$ cat src/rtl/conn_state_ctrl_if.sv
// Bundle of the user command, network handshake and status report streams of conn_state_ctrl.
// Every stream is valid/ready: a transfer happens on a rising edge where both are high (hs_resp is a bare pulse).
interface conn_state_ctrl_if;
   logic [1:0]  cmd_data;
   logic        cmd_valid;
   logic        cmd_ready;
   logic [1:0]  hs_req_type;
   logic        hs_req_valid;
   logic        hs_req_ready;
   logic        hs_resp_valid;
   logic [1:0]  hs_resp_type;
   logic [31:0] udt_state;
   logic        state_valid;
   logic        state_ready;

   modport slave (
      input  cmd_data, cmd_valid, hs_req_ready, hs_resp_valid, hs_resp_type, state_ready,
      output cmd_ready, hs_req_type, hs_req_valid, udt_state, state_valid
   );

   modport master (
      output cmd_data, cmd_valid, hs_req_ready, hs_resp_valid, hs_resp_type, state_ready,
      input  cmd_ready, hs_req_type, hs_req_valid, udt_state, state_valid
   );
endinterface

$ cat src/rtl/conn_state_ctrl.sv
// Connection open/close controller: drives connect/shutdown handshakes with timeout and retry,
// and publishes status reports through a one-entry latest-wins register.
module conn_state_ctrl #(
   parameter int unsigned TIMEOUT_CYCLES = 1000000,
   parameter int unsigned MAX_RETRY      = 3
) (
   input  logic                   ctrl_s_axi_aclk,
   input  logic                   ctrl_s_axi_aresetn,
   conn_state_ctrl_if.slave       bus,
   output logic [2:0]             fsm_state_o
);

   typedef enum logic [2:0] {
      IDLE      = 3'd0,
      SEND_CONN = 3'd1,
      WAIT_CONN = 3'd2,
      CONNECTED = 3'd3,
      SEND_SHUT = 3'd4,
      WAIT_SHUT = 3'd5,
      CLOSED    = 3'd6
   } state_e;

   localparam logic [1:0]  CMD_OPEN       = 2'b01;
   localparam logic [1:0]  CMD_CLOSE      = 2'b10;
   localparam logic [1:0]  RESP_ACCEPT    = 2'b00;
   localparam logic [1:0]  RESP_REJECT    = 2'b01;
   localparam logic [1:0]  RESP_SHUT_ACK  = 2'b10;
   localparam logic [3:0]  RPT_CONNECTING = 4'd1;
   localparam logic [3:0]  RPT_CONNECTED  = 4'd2;
   localparam logic [3:0]  RPT_CLOSING    = 4'd3;
   localparam logic [3:0]  RPT_CLOSED     = 4'd4;
   localparam logic [3:0]  RPT_CONN_FAIL  = 4'd5;
   localparam logic [3:0]  RPT_CLOSE_FAIL = 4'd6;
   localparam logic [31:0] TIMER_LAST     = 32'(TIMEOUT_CYCLES - 1);

   state_e      state_q, state_d;
   logic [7:0]  retry_q, retry_d;
   logic [31:0] timer_q, timer_d;
   logic [31:0] udt_q;
   logic        svalid_q;
   logic        live_q;
   logic        cmd_fire;
   logic        timeout;
   logic        rpt_fire;
   logic [3:0]  rpt_code;
   logic [31:0] rpt_word;

   // live_q keeps cmd_ready low on the reset edge itself; it rises one cycle after release.
   assign bus.cmd_ready    = live_q && (state_q == IDLE || state_q == CONNECTED || state_q == CLOSED);
   assign bus.hs_req_valid = (state_q == SEND_CONN) || (state_q == SEND_SHUT);
   assign bus.hs_req_type  = (state_q == SEND_SHUT) ? 2'b01 : 2'b00;
   assign bus.udt_state    = udt_q;
   assign bus.state_valid  = svalid_q;
   assign fsm_state_o      = state_q;

   assign cmd_fire = bus.cmd_ready && bus.cmd_valid;
   assign timeout  = (timer_q == TIMER_LAST);
   assign rpt_word = {16'h0000, retry_d, 4'h0, rpt_code};

   always_comb begin
      state_d  = state_q;
      retry_d  = retry_q;
      timer_d  = timer_q;
      rpt_fire = 1'b0;
      rpt_code = 4'd0;
      case (state_q)
         IDLE, CLOSED: begin
            if (cmd_fire && bus.cmd_data == CMD_OPEN) begin
               retry_d  = 8'd0;
               state_d  = SEND_CONN;
               rpt_fire = 1'b1;
               rpt_code = RPT_CONNECTING;
            end else if (cmd_fire && bus.cmd_data == CMD_CLOSE) begin
               rpt_fire = 1'b1;
               rpt_code = RPT_CLOSE_FAIL;
            end
         end
         CONNECTED: begin
            if (cmd_fire && bus.cmd_data == CMD_OPEN) begin
               rpt_fire = 1'b1;
               rpt_code = RPT_CONN_FAIL;
            end else if (cmd_fire && bus.cmd_data == CMD_CLOSE) begin
               state_d  = SEND_SHUT;
               rpt_fire = 1'b1;
               rpt_code = RPT_CLOSING;
            end
         end
         SEND_CONN: begin
            if (bus.hs_req_ready) begin
               state_d = WAIT_CONN;
               timer_d = 32'd0;
            end
         end
         SEND_SHUT: begin
            if (bus.hs_req_ready) begin
               state_d = WAIT_SHUT;
               timer_d = 32'd0;
            end
         end
         WAIT_CONN: begin
            timer_d = timer_q + 32'd1;
            // A response landing on the timeout cycle takes priority over the timeout.
            if (bus.hs_resp_valid && bus.hs_resp_type == RESP_ACCEPT) begin
               state_d  = CONNECTED;
               rpt_fire = 1'b1;
               rpt_code = RPT_CONNECTED;
            end else if (bus.hs_resp_valid && bus.hs_resp_type == RESP_REJECT) begin
               state_d  = CLOSED;
               rpt_fire = 1'b1;
               rpt_code = RPT_CONN_FAIL;
            end else if (timeout) begin
               rpt_fire = 1'b1;
               if (32'(retry_q) < MAX_RETRY) begin
                  retry_d  = (retry_q == 8'hFF) ? 8'hFF : retry_q + 8'd1;
                  state_d  = SEND_CONN;
                  rpt_code = RPT_CONNECTING;
               end else begin
                  state_d  = CLOSED;
                  rpt_code = RPT_CONN_FAIL;
               end
            end
         end
         WAIT_SHUT: begin
            timer_d = timer_q + 32'd1;
            if ((bus.hs_resp_valid && bus.hs_resp_type == RESP_SHUT_ACK) || timeout) begin
               state_d  = CLOSED;
               rpt_fire = 1'b1;
               rpt_code = RPT_CLOSED;
            end
         end
         default: state_d = IDLE;
      endcase
   end

   always_ff @(posedge ctrl_s_axi_aclk) begin
      if (!ctrl_s_axi_aresetn) begin
         state_q  <= IDLE;
         retry_q  <= 8'd0;
         timer_q  <= 32'd0;
         udt_q    <= 32'd0;
         svalid_q <= 1'b0;
         live_q   <= 1'b0;
      end else begin
         state_q <= state_d;
         retry_q <= retry_d;
         timer_q <= timer_d;
         live_q  <= 1'b1;
         // Latest report wins; an unread one is simply overwritten.
         if (rpt_fire) begin
            udt_q    <= rpt_word;
            svalid_q <= 1'b1;
         end else if (svalid_q && bus.state_ready) begin
            svalid_q <= 1'b0;
         end
      end
   end

endmodule
$ cat src/flat_wrapper.sv
// flat-port wrapper written by rule: the top's interface ports become plain ports
module conn_state_ctrl_flat 
#(
   parameter int unsigned TIMEOUT_CYCLES = 1000000,
   parameter int unsigned MAX_RETRY      = 3
)
  (ctrl_s_axi_aclk, ctrl_s_axi_aresetn, fsm_state_o, bus_cmd_data, bus_cmd_valid, bus_hs_req_ready, bus_hs_resp_valid, bus_hs_resp_type, bus_state_ready, bus_cmd_ready, bus_hs_req_type, bus_hs_req_valid, bus_udt_state, bus_state_valid);
  conn_state_ctrl_if bus_i ();
  input  logic ctrl_s_axi_aclk;
  input  logic ctrl_s_axi_aresetn;
  output logic [2:0] fsm_state_o;
  input wire logic [$bits(bus_i.cmd_data)-1:0] bus_cmd_data;
  input wire logic [$bits(bus_i.cmd_valid)-1:0] bus_cmd_valid;
  input wire logic [$bits(bus_i.hs_req_ready)-1:0] bus_hs_req_ready;
  input wire logic [$bits(bus_i.hs_resp_valid)-1:0] bus_hs_resp_valid;
  input wire logic [$bits(bus_i.hs_resp_type)-1:0] bus_hs_resp_type;
  input wire logic [$bits(bus_i.state_ready)-1:0] bus_state_ready;
  output wire logic [$bits(bus_i.cmd_ready)-1:0] bus_cmd_ready;
  output wire logic [$bits(bus_i.hs_req_type)-1:0] bus_hs_req_type;
  output wire logic [$bits(bus_i.hs_req_valid)-1:0] bus_hs_req_valid;
  output wire logic [$bits(bus_i.udt_state)-1:0] bus_udt_state;
  output wire logic [$bits(bus_i.state_valid)-1:0] bus_state_valid;
  assign bus_i.cmd_data = bus_cmd_data;
  assign bus_i.cmd_valid = bus_cmd_valid;
  assign bus_i.hs_req_ready = bus_hs_req_ready;
  assign bus_i.hs_resp_valid = bus_hs_resp_valid;
  assign bus_i.hs_resp_type = bus_hs_resp_type;
  assign bus_i.state_ready = bus_state_ready;
  assign bus_cmd_ready = bus_i.cmd_ready;
  assign bus_hs_req_type = bus_i.hs_req_type;
  assign bus_hs_req_valid = bus_i.hs_req_valid;
  assign bus_udt_state = bus_i.udt_state;
  assign bus_state_valid = bus_i.state_valid;
  conn_state_ctrl #(.TIMEOUT_CYCLES(TIMEOUT_CYCLES), .MAX_RETRY(MAX_RETRY)) u_core (.ctrl_s_axi_aclk(ctrl_s_axi_aclk), .ctrl_s_axi_aresetn(ctrl_s_axi_aresetn), .bus(bus_i), .fsm_state_o(fsm_state_o));
endmodule
$ cat config.mk
export PLATFORM = asap7
export DESIGN_NAME = conn_state_ctrl_flat
export DESIGN_NICKNAME = d
export VERILOG_FILES = /design/src/rtl/conn_state_ctrl_if.sv /design/src/rtl/conn_state_ctrl.sv /design/src/flat_wrapper.sv
export SDC_FILE = /design/constraint.sdc
export NUM_CORES = 1
export LEC_CHECK = 0
export CAP_MARGIN = 40
export CORE_MARGIN = 1.2
export CORE_UTILIZATION = 35
export CORNER = BC
export CTS_BUF_LIST = BUFx4_ASAP7_75t_R BUFx8_ASAP7_75t_R
export CTS_CLUSTER_SIZE = 24
export DETAILED_ROUTE_END_ITERATION = 12
export DONT_BUFFER_PORTS = 1
export PLACE_DENSITY = 0.54
export SLEW_MARGIN = 5
export SYNTH_ARGS = -nofsm -noshare
export SYNTH_HDL_FRONTEND = slang
export SYNTH_SLANG_ARGS = --single-unit
$ cat constraint.sdc
# times in ps, capacitances in fF
create_clock -name ctrl_s_axi_aclk -period 660 [get_ports ctrl_s_axi_aclk]
set_input_delay 132 -clock ctrl_s_axi_aclk [delete_from_list [all_inputs] [get_ports ctrl_s_axi_aclk]]
set_output_delay 132 -clock ctrl_s_axi_aclk [all_outputs]
set_load 5 [all_outputs]
Yosys cells after proc, flatten, opt, wreduce, memory -nomap -nowiden
Index checks and enable logic that the tools add are counted.
{"block": "word_totals", "ff_bits": 57, "latchBits": 0, "mem_bits_rw": 0, "mem_bits_ro": 0, "input_bits": 10, "out_inout_bits": 40, "wordCells": 92, "memories": 0}
{"block": "classes", "addsub": 2, "multipliers": 0, "n_div": 0, "magnitude_cmp": 1, "eq_ne": 20, "n_shift": 0, "n_mux": 41, "bitwise": 0, "reduce_logical": 22}
{"cell": "32-bit case mux with 2 select lines", "count": 1}
{"cell": "8-bit 2-to-1 mux", "count": 6}
{"cell": "3-bit 2-to-1 mux", "count": 13}
{"cell": "32-bit by 1-bit adder with 32-bit output (second input constant)", "count": 1}
{"cell": "32-bit by 20-bit equality test with 1-bit output (second input constant)", "count": 1}
{"cell": "32-bit 2-to-1 mux", "count": 1}
{"cell": "4-bit 2-to-1 mux", "count": 5}
{"cell": "3-bit case mux with 6 select lines", "count": 1}
{"cell": "4-bit case mux with 4 select lines", "count": 1}
{"cell": "8-bit case mux with 2 select lines", "count": 1}
{"cell": "1-bit 2-to-1 mux", "count": 10}
{"cell": "3-bit equality test (second input constant)", "count": 3}
{"cell": "8-bit by 1-bit adder with 8-bit output (second input constant)", "count": 1}
{"cell": "8-bit equality test (second input constant)", "count": 1}
{"cell": "1-bit logical AND", "count": 8}
{"cell": "8-bit by 2-bit less-than comparator with 1-bit output (second input constant)", "count": 1}
{"cell": "2-bit != test (second input constant)", "count": 4}
{"cell": "7-bit AND reduction", "count": 1}
{"cell": "3-bit by 2-bit equality test with 1-bit output (second input constant)", "count": 2}
{"cell": "2-bit by 1-bit != test with 1-bit output (second input constant)", "count": 3}
{"cell": "2-bit OR reduction", "count": 3}
{"cell": "2-bit by 1-bit equality test with 1-bit output (second input constant)", "count": 2}
{"cell": "2-bit equality test (second input constant)", "count": 2}
{"cell": "1-bit logical OR", "count": 4}
{"cell": "other kinds (9)", "count": 10}

Logic depth before layout (Yosys ltp)
Gate-level depths: netlist (run 1).
{"block": "depth", "ltp_word": 10, "ltp_mapped": 11, "ltp_nobuf": 7}

Worst setup path before layout (run 1)
Ideal clock, no wire load.
{"block": "synth_timing", "kind": "input to register", "startpoint": "input bus_cmd_valid", "endpoint": "register u_core.udt_q[0], in the netlist u_core.bus.udt_state[0]", "setup_time_ps": 15.0, "arrival_time_ps": 288.4, "t_required_ps": 645.0, "slack_ps": 356.5, "cell_stages": 7, "path_buffers": 2, "cell_sequence": "OA211x2 BUFx3 AO222x2 AOI21x1 BUFx3 AND2x2 OA21x2"}
{"block": "synth_via", "elab_chain_len": 5, "word_cells_on_any_way": 10, "classes_between": "7 x mux; 3 x reduce/logical"}
{"element": "start: declaration", "line_no": "flat_wrapper.sv:13", "text": "input wire logic [$bits(bus_i.cmd_valid)-1:0] bus_cmd_valid;"}
{"element": "1-bit logical AND (*)", "line_no": "conn_state_ctrl.sv:56", "text": "assign cmd_fire = bus.cmd_ready && bus.cmd_valid;"}
{"element": "1-bit logical AND", "line_no": "conn_state_ctrl.sv:73, conn_state_ctrl.sv:82"}
{"element": "2-bit 2-to-1 mux or 1-bit 2-to-1 mux (tied branches)", "line_no": "conn_state_ctrl.sv:82, conn_state_ctrl.sv:73"}
{"element": "4-bit 2-to-1 mux or 1-bit 2-to-1 mux (tied branches)", "line_no": "conn_state_ctrl.sv:79", "text": "if (cmd_fire && bus.cmd_data == CMD_OPEN) begin"}
{"element": "4-bit case mux with 4 select lines or 1-bit case mux with 3 select lines (tied branches)", "line_no": "conn_state_ctrl.sv:66", "text": "case (state_q)"}
{"element": "end signal: assignment", "line_no": "conn_state_ctrl.sv:150", "text": "udt_q <= rpt_word;"}
{"element": "end: declaration", "line_no": "conn_state_ctrl.sv:39", "text": "logic [31:0] udt_q;"}
Mark *: on every way between the ends. The rest lies on a longest branch, timed or not.
A chain may end at the register's enable or synchronous reset.

Worst setup path in the final report (run 1)
{"block": "layout_timing", "startpoint": "register u_core.state_q[1], in the netlist u_core.fsm_state_o[1]", "endpoint": "output bus_cmd_ready"}
{"block": "layout_via", "elab_chain_len": 4, "word_cells_on_any_way": 6, "classes_between": "2 x eq/ne; 4 x reduce/logical"}
{"element": "start: declaration", "line_no": "conn_state_ctrl.sv:36", "text": "state_e state_q, state_d;"}
{"element": "start signal: assignment", "line_no": "conn_state_ctrl.sv:144", "text": "state_q <= state_d;"}
{"element": "3-bit by 2-bit equality test with 1-bit output or 3-bit logical NOT (tied branches)", "line_no": "conn_state_ctrl.sv:49", "text": "assign bus.cmd_ready = live_q && (state_q == IDLE || state_q == CONNECTED || state_q == CLOSED);"}
{"element": "1-bit logical OR", "line_no": "conn_state_ctrl.sv:49"}
{"element": "1-bit logical OR (*)", "line_no": "conn_state_ctrl.sv:49"}
{"element": "1-bit logical AND (*)", "line_no": "conn_state_ctrl.sv:49"}
{"element": "end: declaration", "line_no": "flat_wrapper.sv:18", "text": "output wire logic [$bits(bus_i.cmd_ready)-1:0] bus_cmd_ready;"}
Marked as above.

==> impl_metrics.csv, run 1 <==
group,metric,value,unit
status,status,"complete, no violations",
sta,fin_setup_tns,0,ps
critical_path,worstSetupPathType,"reg -> out",
sta,fin_skew,5.05,ps
sta,tightest_slew,112,ps
worst_hold_path,hold_class,"reg -> reg",
synth,yosys.area_share.adder,0,%
global_route,gr-usage-all-layers,5.84,%
worst_hold_path,hp-start,"u_core.retry_q[2]",
global_route,busiest_layer,"M2",
floorplanning,rows,42,
sta,slew_headroom,65.0,%
placed_design,gp_congestion,0.527,
clock_network,cts_buffer_depth,2,
synth,synth_comb_area_leader,"simple AND/OR/NAND/NOR gates",
global_route,grt_max_degree,36,
clock_network,path_clk_slew,26,ps
power,finalPower,331,uW
power,power_density,6710,mW/mm2
placed_design,dpl.hpwl,688,um
power,p_leak,29.8,nW
cells_and_area,regArea,16.3,um2
routing,vias,3363,
sta,finalCriticalPeriod,330,ps
routing,dr.first_iter.drc_count,62,
clock_network,cts_buffers,5,
cells_and_area,diodes,0,
critical_path,cp_top_family,"flip-flops",
clock_network,clock_latency,48,ps
clock_network,hold_buffers,0,
critical_path,crit_start,"u_core.fsm_state_o[1]",
critical_path,crit_chain,"INVx2, AND3x1, OA21x2",
synth,synth-xor-area-share,1.33,%
routing,viasPerCell,7.02,
global_route,use_m2,13.3,%
clock_network,clock-root-buffer,"BUFx4",
synth,syn_area_per_cell,0.119,um2
synth,synth_seq_cells,56,
sta,max_freq,3030,MHz
routing,dr.pass1.iters,3,
global_route,gr-total-overflow,0,
critical_path,slowest_stage,"DFFHQNx1",
routing,totalWireLength,935,um
routing,drt.antenna.violating_nets,0,
sta,drv_slew,0,
sta,setup_viol,0,
clock_network,h-tree-depth,2,
cells_and_area,multiInputGateArea,26.0,um2
clock_network,cts_setup_buffers,0,
critical_path,required,528,ps
global_route,m4_usage,2.09,%
sta,rsz0062_at_grt,"false",
floorplanning,core,132,um2
critical_path,rr_startpoint,"u_core.fsm_state_o[0]",
synth,ys_warn_count,1,
floorplanning,initial_core_util,36.5,%
critical_path,startpoint_type,"register",
clock_network,cts_tree,"built",
global_route,m3_usage,11.1,%
critical_path,critPathMaxFanout,12,
critical_path,cp-end-kind,"output pin",
global_route,grt_pass1_vias,3088,
synth,syn_area,48.2,um2
job,cap_violations,0,
synth,synth_simple_gate_area_share,32.6,%
sta,post-route-period-util,50.0,%
synth,yosysSeqAreaShare,33.9,%
cells_and_area,final_common_cell,"DFFHQNx1",
cells_and_area,nNetsFinal,404,
sta,hold_viol,0,
routing,route.detailed.drc,0,
floorplanning,ioPinCount,50,
synth,yosysUniqueCellTypes,40,
critical_path,path_buf_inv,1,
cells_and_area,syn_to_final_growth,2.15,%
critical_path,critPathMaxStageDelay,68,ps
power,vdd_drop_max,1.28,mV
routing,wl_per_cell,1.95,um
clock_network,cts_resized,0,
clock_network,cts_num_sinks,56,
cells_and_area,drive_above_1_share,22.3,%
critical_path,worstPathArrival,198,ps
placed_design,port_buffers,0,
cells_and_area,layout_common_cells,"56 x DFFHQNx1, 49 x INVx1, 29 x AND3x1, 29 x NOR2x1, 22 x TIELOx1",
synth,synth_compound_area_share,20.0,%
floorplanning,die_area,200,um2
global_route,grt_pass1_wl,1.49,mm
floorplanning,die_w,14.1,um
cells_and_area,fillers,666,
synth,syn_inst,406,
floorplanning,die_h,14.1,um
routing by layer:
layer	vias up	wire, um
M1	1343	-
M4	34	69
M7	-	0
M5	0	34
M6	0	0
M2	1821	397
M3	165	433
cell type report:
cell class | count | area share [%]
Clock inverter | 3 | 1.07
Tap cell | 84 | 4.97
Tie cell | 22 | 1.95
Timing Repair Buffer | 1 | 0.296
Sequential cell | 56 | 33.1
Inverter | 52 | 4.74
Clock buffer | 5 | 1.04
Multi-Input combinational cell | 256 | 52.8
worst register-to-register path, stage by stage (launching register included):
cell	delay [ps]
DFFHQNx1	70
INVx2	34
OR3x2	43
AO21x1	35
OR4x2	44
OR5x1	39
NOR2x1	9
OA21x2	16
path summary, 6_finish.rpt:
path,end,slack (ps),depth (start not counted)
setup / recovery,bus_cmd_ready,330,3
hold / removal,u_core.retry_q[2],42,1
setup reg to reg,u_core.timer_q[30],365,7
hold reg to reg,u_core.retry_q[2],42,1
report_power, final:
group | internal (mW) | leakage (nW) | switching, mW
Clock | 0.0225 | 0.638 | 0.0486
Sequential | 0.137 | 9.22 | 0.0122
Combinational | 0.0439 | 19.9 | 0.0669
Total | 0.203 | 29.8 | 0.128
metrics by stage:
stage	setup WS, ps	hold slack (ps)	utilization [%]	std cells	cell area, um2
after CTS	330	42.2	37.2	479	49.3
final	330	42.1	37.2	479	49.3
after global placement	347	41.0	36.4	470	48.1
after floorplan	357	39.1	-	427	49.1
after global routing	323	44.1	37.2	479	49.3
after detailed placement	352	41.2	36.5	471	48.2
cells by family (layout without fill, tap and decap cells):
kind of cell / after synthesis / in the layout
and+or+nand+nor: 167 / 167
xor gates and xnor gates: 4 / 4
AOI/OAI and AO/OA: 85 / 85
DFF: 56 / 56
buffers and inverters: 93 / 61
other: 1 / 22
state kept, by name, indices dropped and copies added, names as in the netlist:
register / cells
u_core.bus.state_valid: 1
u_core.bus.udt_state: 11
u_core.fsm_state_o: 3
u_core.live_q: 1
u_core.retry_q: 8
u_core.timer_q: 32
Yosys cell counts (all sizes together):
| library cell | n | area (um2) |
|---|---|---|
| DFFHQN | 56 | 16.3 |
| AO32 | 7 | 0.816 |
| AND2 | 16 | 1.40 |
| BUF | 41 | 3.51 |
| NAND2 | 20 | 1.75 |
| NOR2 | 29 | 2.54 |
| OR2 | 13 | 1.22 |
| AND4 | 9 | 0.919 |
| AO33 | 1 | 0.146 |
| OAI21 | 4 | 0.467 |
| XNOR2 | 3 | 0.481 |
| OA22 | 1 | 0.146 |
| INV | 52 | 2.33 |
| OR4 | 11 | 1.15 |
| OR3 | 24 | 2.26 |
| AO222 | 2 | 0.350 |
| OA21 | 20 | 2.04 |
| AOI211 | 3 | 0.525 |
| AO21 | 20 | 1.75 |
| TIELO | 1 | 0.0437 |
| XOR2 | 1 | 0.160 |
| AOI221 | 1 | 0.204 |
| AND3 | 29 | 2.54 |
| OA211 | 11 | 1.28 |
| NOR3 | 2 | 0.321 |
| AO211 | 1 | 0.233 |
| AO22 | 1 | 0.131 |
| OR5 | 8 | 0.933 |
| AO221 | 1 | 0.146 |
| AND5 | 6 | 0.700 |
| AOI21 | 12 | 1.40 |
Note: power is estimated with default switching activity, not from simulation.
==> run 2, diff against run 1 <==
- PLACE_DENSITY: 0.54 -> 0.56
- clock period: 660 -> 265 ps (I/O delays scaled with it)
==> run 2 against run 1 <==
Net effect:
- power grew to 2.6 times the previous value
- global-route usage grew 0.25 points
- flip-flop and latch count stayed put
- non-clock buffer count rose by 35
- first-iteration DRC count is 53% higher
- worst hold slack lost 33 ps
- die area did not move
- sequential share of layout area is 1.8 points lower
- via count is 4.4% higher
==> impl_metrics.csv, run 2 (synthesized netlist as in run 1, its figures left out) <==
group,metric,value,unit
cells_and_area,layout_common_cells,"56 x DFFHQNx1, 49 x INVx1, 34 x BUFx3, 29 x AND3x1, 29 x NOR2x1",
critical_path,cp-end-kind,"register",
clock_network,cts_num_sinks,56,
routing,route.detailed.drc,0,
placed_design,place_inst,505,
sta,setup_viol,0,
placed_design,place_area,51.2,um2
critical_path,slowest_stage,"DFFHQNx1",
sta,fin_setup_tns,0,ps
clock_network,cts_buffer_depth,2,
power,vdd_drop_max,3.74,mV
power,finalPower,860,uW
sta,tightest_slew,50.2,ps
floorplanning,die_h,14.1,um
floorplanning,initial_core_util,36.5,%
global_route,grt_pass1_vias,3157,
sta,timing.final.ws_setup,12.1,ps
global_route,gr-usage-all-layers,6.09,%
sta,holdWs,9.02,ps
cells_and_area,largest_reg_flops,32,
routing,vias,3510,
critical_path,critPathMaxFanout,5,
placed_design,post-place-ws,10.9,ps
floorplanning,die_w,14.1,um
power,p_comb_share,38.7,%
critical_path,path_buf_inv,0,
routing,wl_per_cell,1.89,um
power,switching_share,37.5,%
placed_design,port_buffers,0,
global_route,gr-total-overflow,0,
critical_path,worstSetupPathType,"reg -> reg",
critical_path,worstPathArrival,292,ps
cells_and_area,syn_to_final_growth,7.98,%
sta,hold_viol,0,
critical_path,cp_top_family,"simple AND/OR/NAND/NOR gates",
routing,dr.first_iter.drc_count,95,
worst_hold_path,hold_class,"in -> reg",
placed_design,dpl.hpwl,733,um
clock_network,h-tree-depth,2,
power,p_leak,34.3,nW
floorplanning,die_area,200,um2
sta,rsz0062_at_grt,"false",
routing,viasPerCell,6.83,
sta,post-route-period-util,95.4,%
cells_and_area,multiInputGateArea,26.0,um2
sta,slew_headroom,84.3,%
job,cap_violations,0,
global_route,grt_pass1_wl,1.55,mm
cells_and_area,drive_above_1_share,28.8,%
cells_and_area,nNetsFinal,439,
placed_design,gp_congestion,0.572,
clock_network,cts_setup_buffers,0,
power,seqPwrFrac,41.4,%
power,p_int,537,uW
sta,drv_slew,0,
floorplanning,core,132,um2
cells_and_area,top_register,"u_core.timer_q",
sta,finalCriticalPeriod,253,ps
sta,fin_skew,3.76,ps
floorplanning,rows,42,
sta,max_freq,3950,MHz
status,status,"complete, no violations",
power,pwr-share-clk,19.8,%
routing,wl_m2,425,um
clock_network,clock-root-buffer,"BUFx4",
critical_path,critPathMaxStageDelay,47,ps
clock_network,clock_latency,47,ps
global_route,grt_max_degree,36,
routing,m4_length,80,um
routing,route.m3.wl,430,um
power,p_sw,323,uW
cells_and_area,fillers,678,
cells_and_area,postLayoutCoreUtil,39.4,%
cells_and_area,design_area,52.1,um2
cells_and_area,regArea,16.3,um2
routing,drt.antenna.violating_nets,0,
critical_path,startpoint_type,"register",
critical_path,crit_chain,"OR4x2, OR5x1, AO211x2, OR4x1, NOR2x1, AND5x1, AO21x1",
clock_network,cts_tree,"built",
cells_and_area,finalNonFillerCells,514,
cells_and_area,diodes,0,
power,power_density,16500,mW/mm2
routing,dr.pass1.iters,3,
cells_and_area,final_common_cell,"DFFHQNx1",
floorplanning,ioPinCount,50,
routing,totalWireLength,974,um
clock_network,cts_buffers,5,
critical_path,required,304,ps
clock_network,path_clk_slew,24,ps
[run 2: repair_timing]
| item | in CTS | in global routing |
|---|---|---|
| endpoints found under the hold margin | 1 | 0 |
| gates resized for setup | 0 | 1 |
| hold buffers | 1 | 0 |
| endpoints found under the setup margin | 0 | 1 |
[run 2: power groups by stage]
stage	Clock [mW]	Sequential [mW]	Combinational, mW
after floorplan	0	0.366	0.302
after global placement	0	0.370	0.334
final	0.171	0.356	0.333
after CTS	0.175	0.357	0.334
after global routing	0.184	0.358	0.349
after detailed placement	0	0.370	0.332
[run 2: final timing paths]
kind | startpoint | end | slack (ps) | depth (start not counted)
setup / recovery | u_core.timer_q[9] | u_core.timer_q[25] | 12 | 7
hold / removal | ctrl_s_axi_aresetn | u_core.timer_q[28] | 9 | 1
setup reg to reg | u_core.timer_q[9] | u_core.timer_q[25] | 12 | 7
hold reg to reg | u_core.retry_q[7] | u_core.retry_q[7] | 43 | 1
[run 2: layout make-up]
type | instances | share of cell area [%]
clock buffers | 5 | 0.980
clock inverters | 3 | 0.532
inverters | 52 | 4.48
multi-input cells | 256 | 50.0
flip-flops and latches | 56 | 31.4
well taps | 84 | 4.70
tie cells | 22 | 1.85
repair buffers | 36 | 6.13
[run 2: per-layer routing]
layer	track usage, %	up-vias	part of all wire, %
M1	-	1413	-
M6	0	0	0
M2	14.5	1894	44
M5	2.14	0	3.9
M3	11.1	173	44
M7	0	-	0
M4	2.17	30	8.2
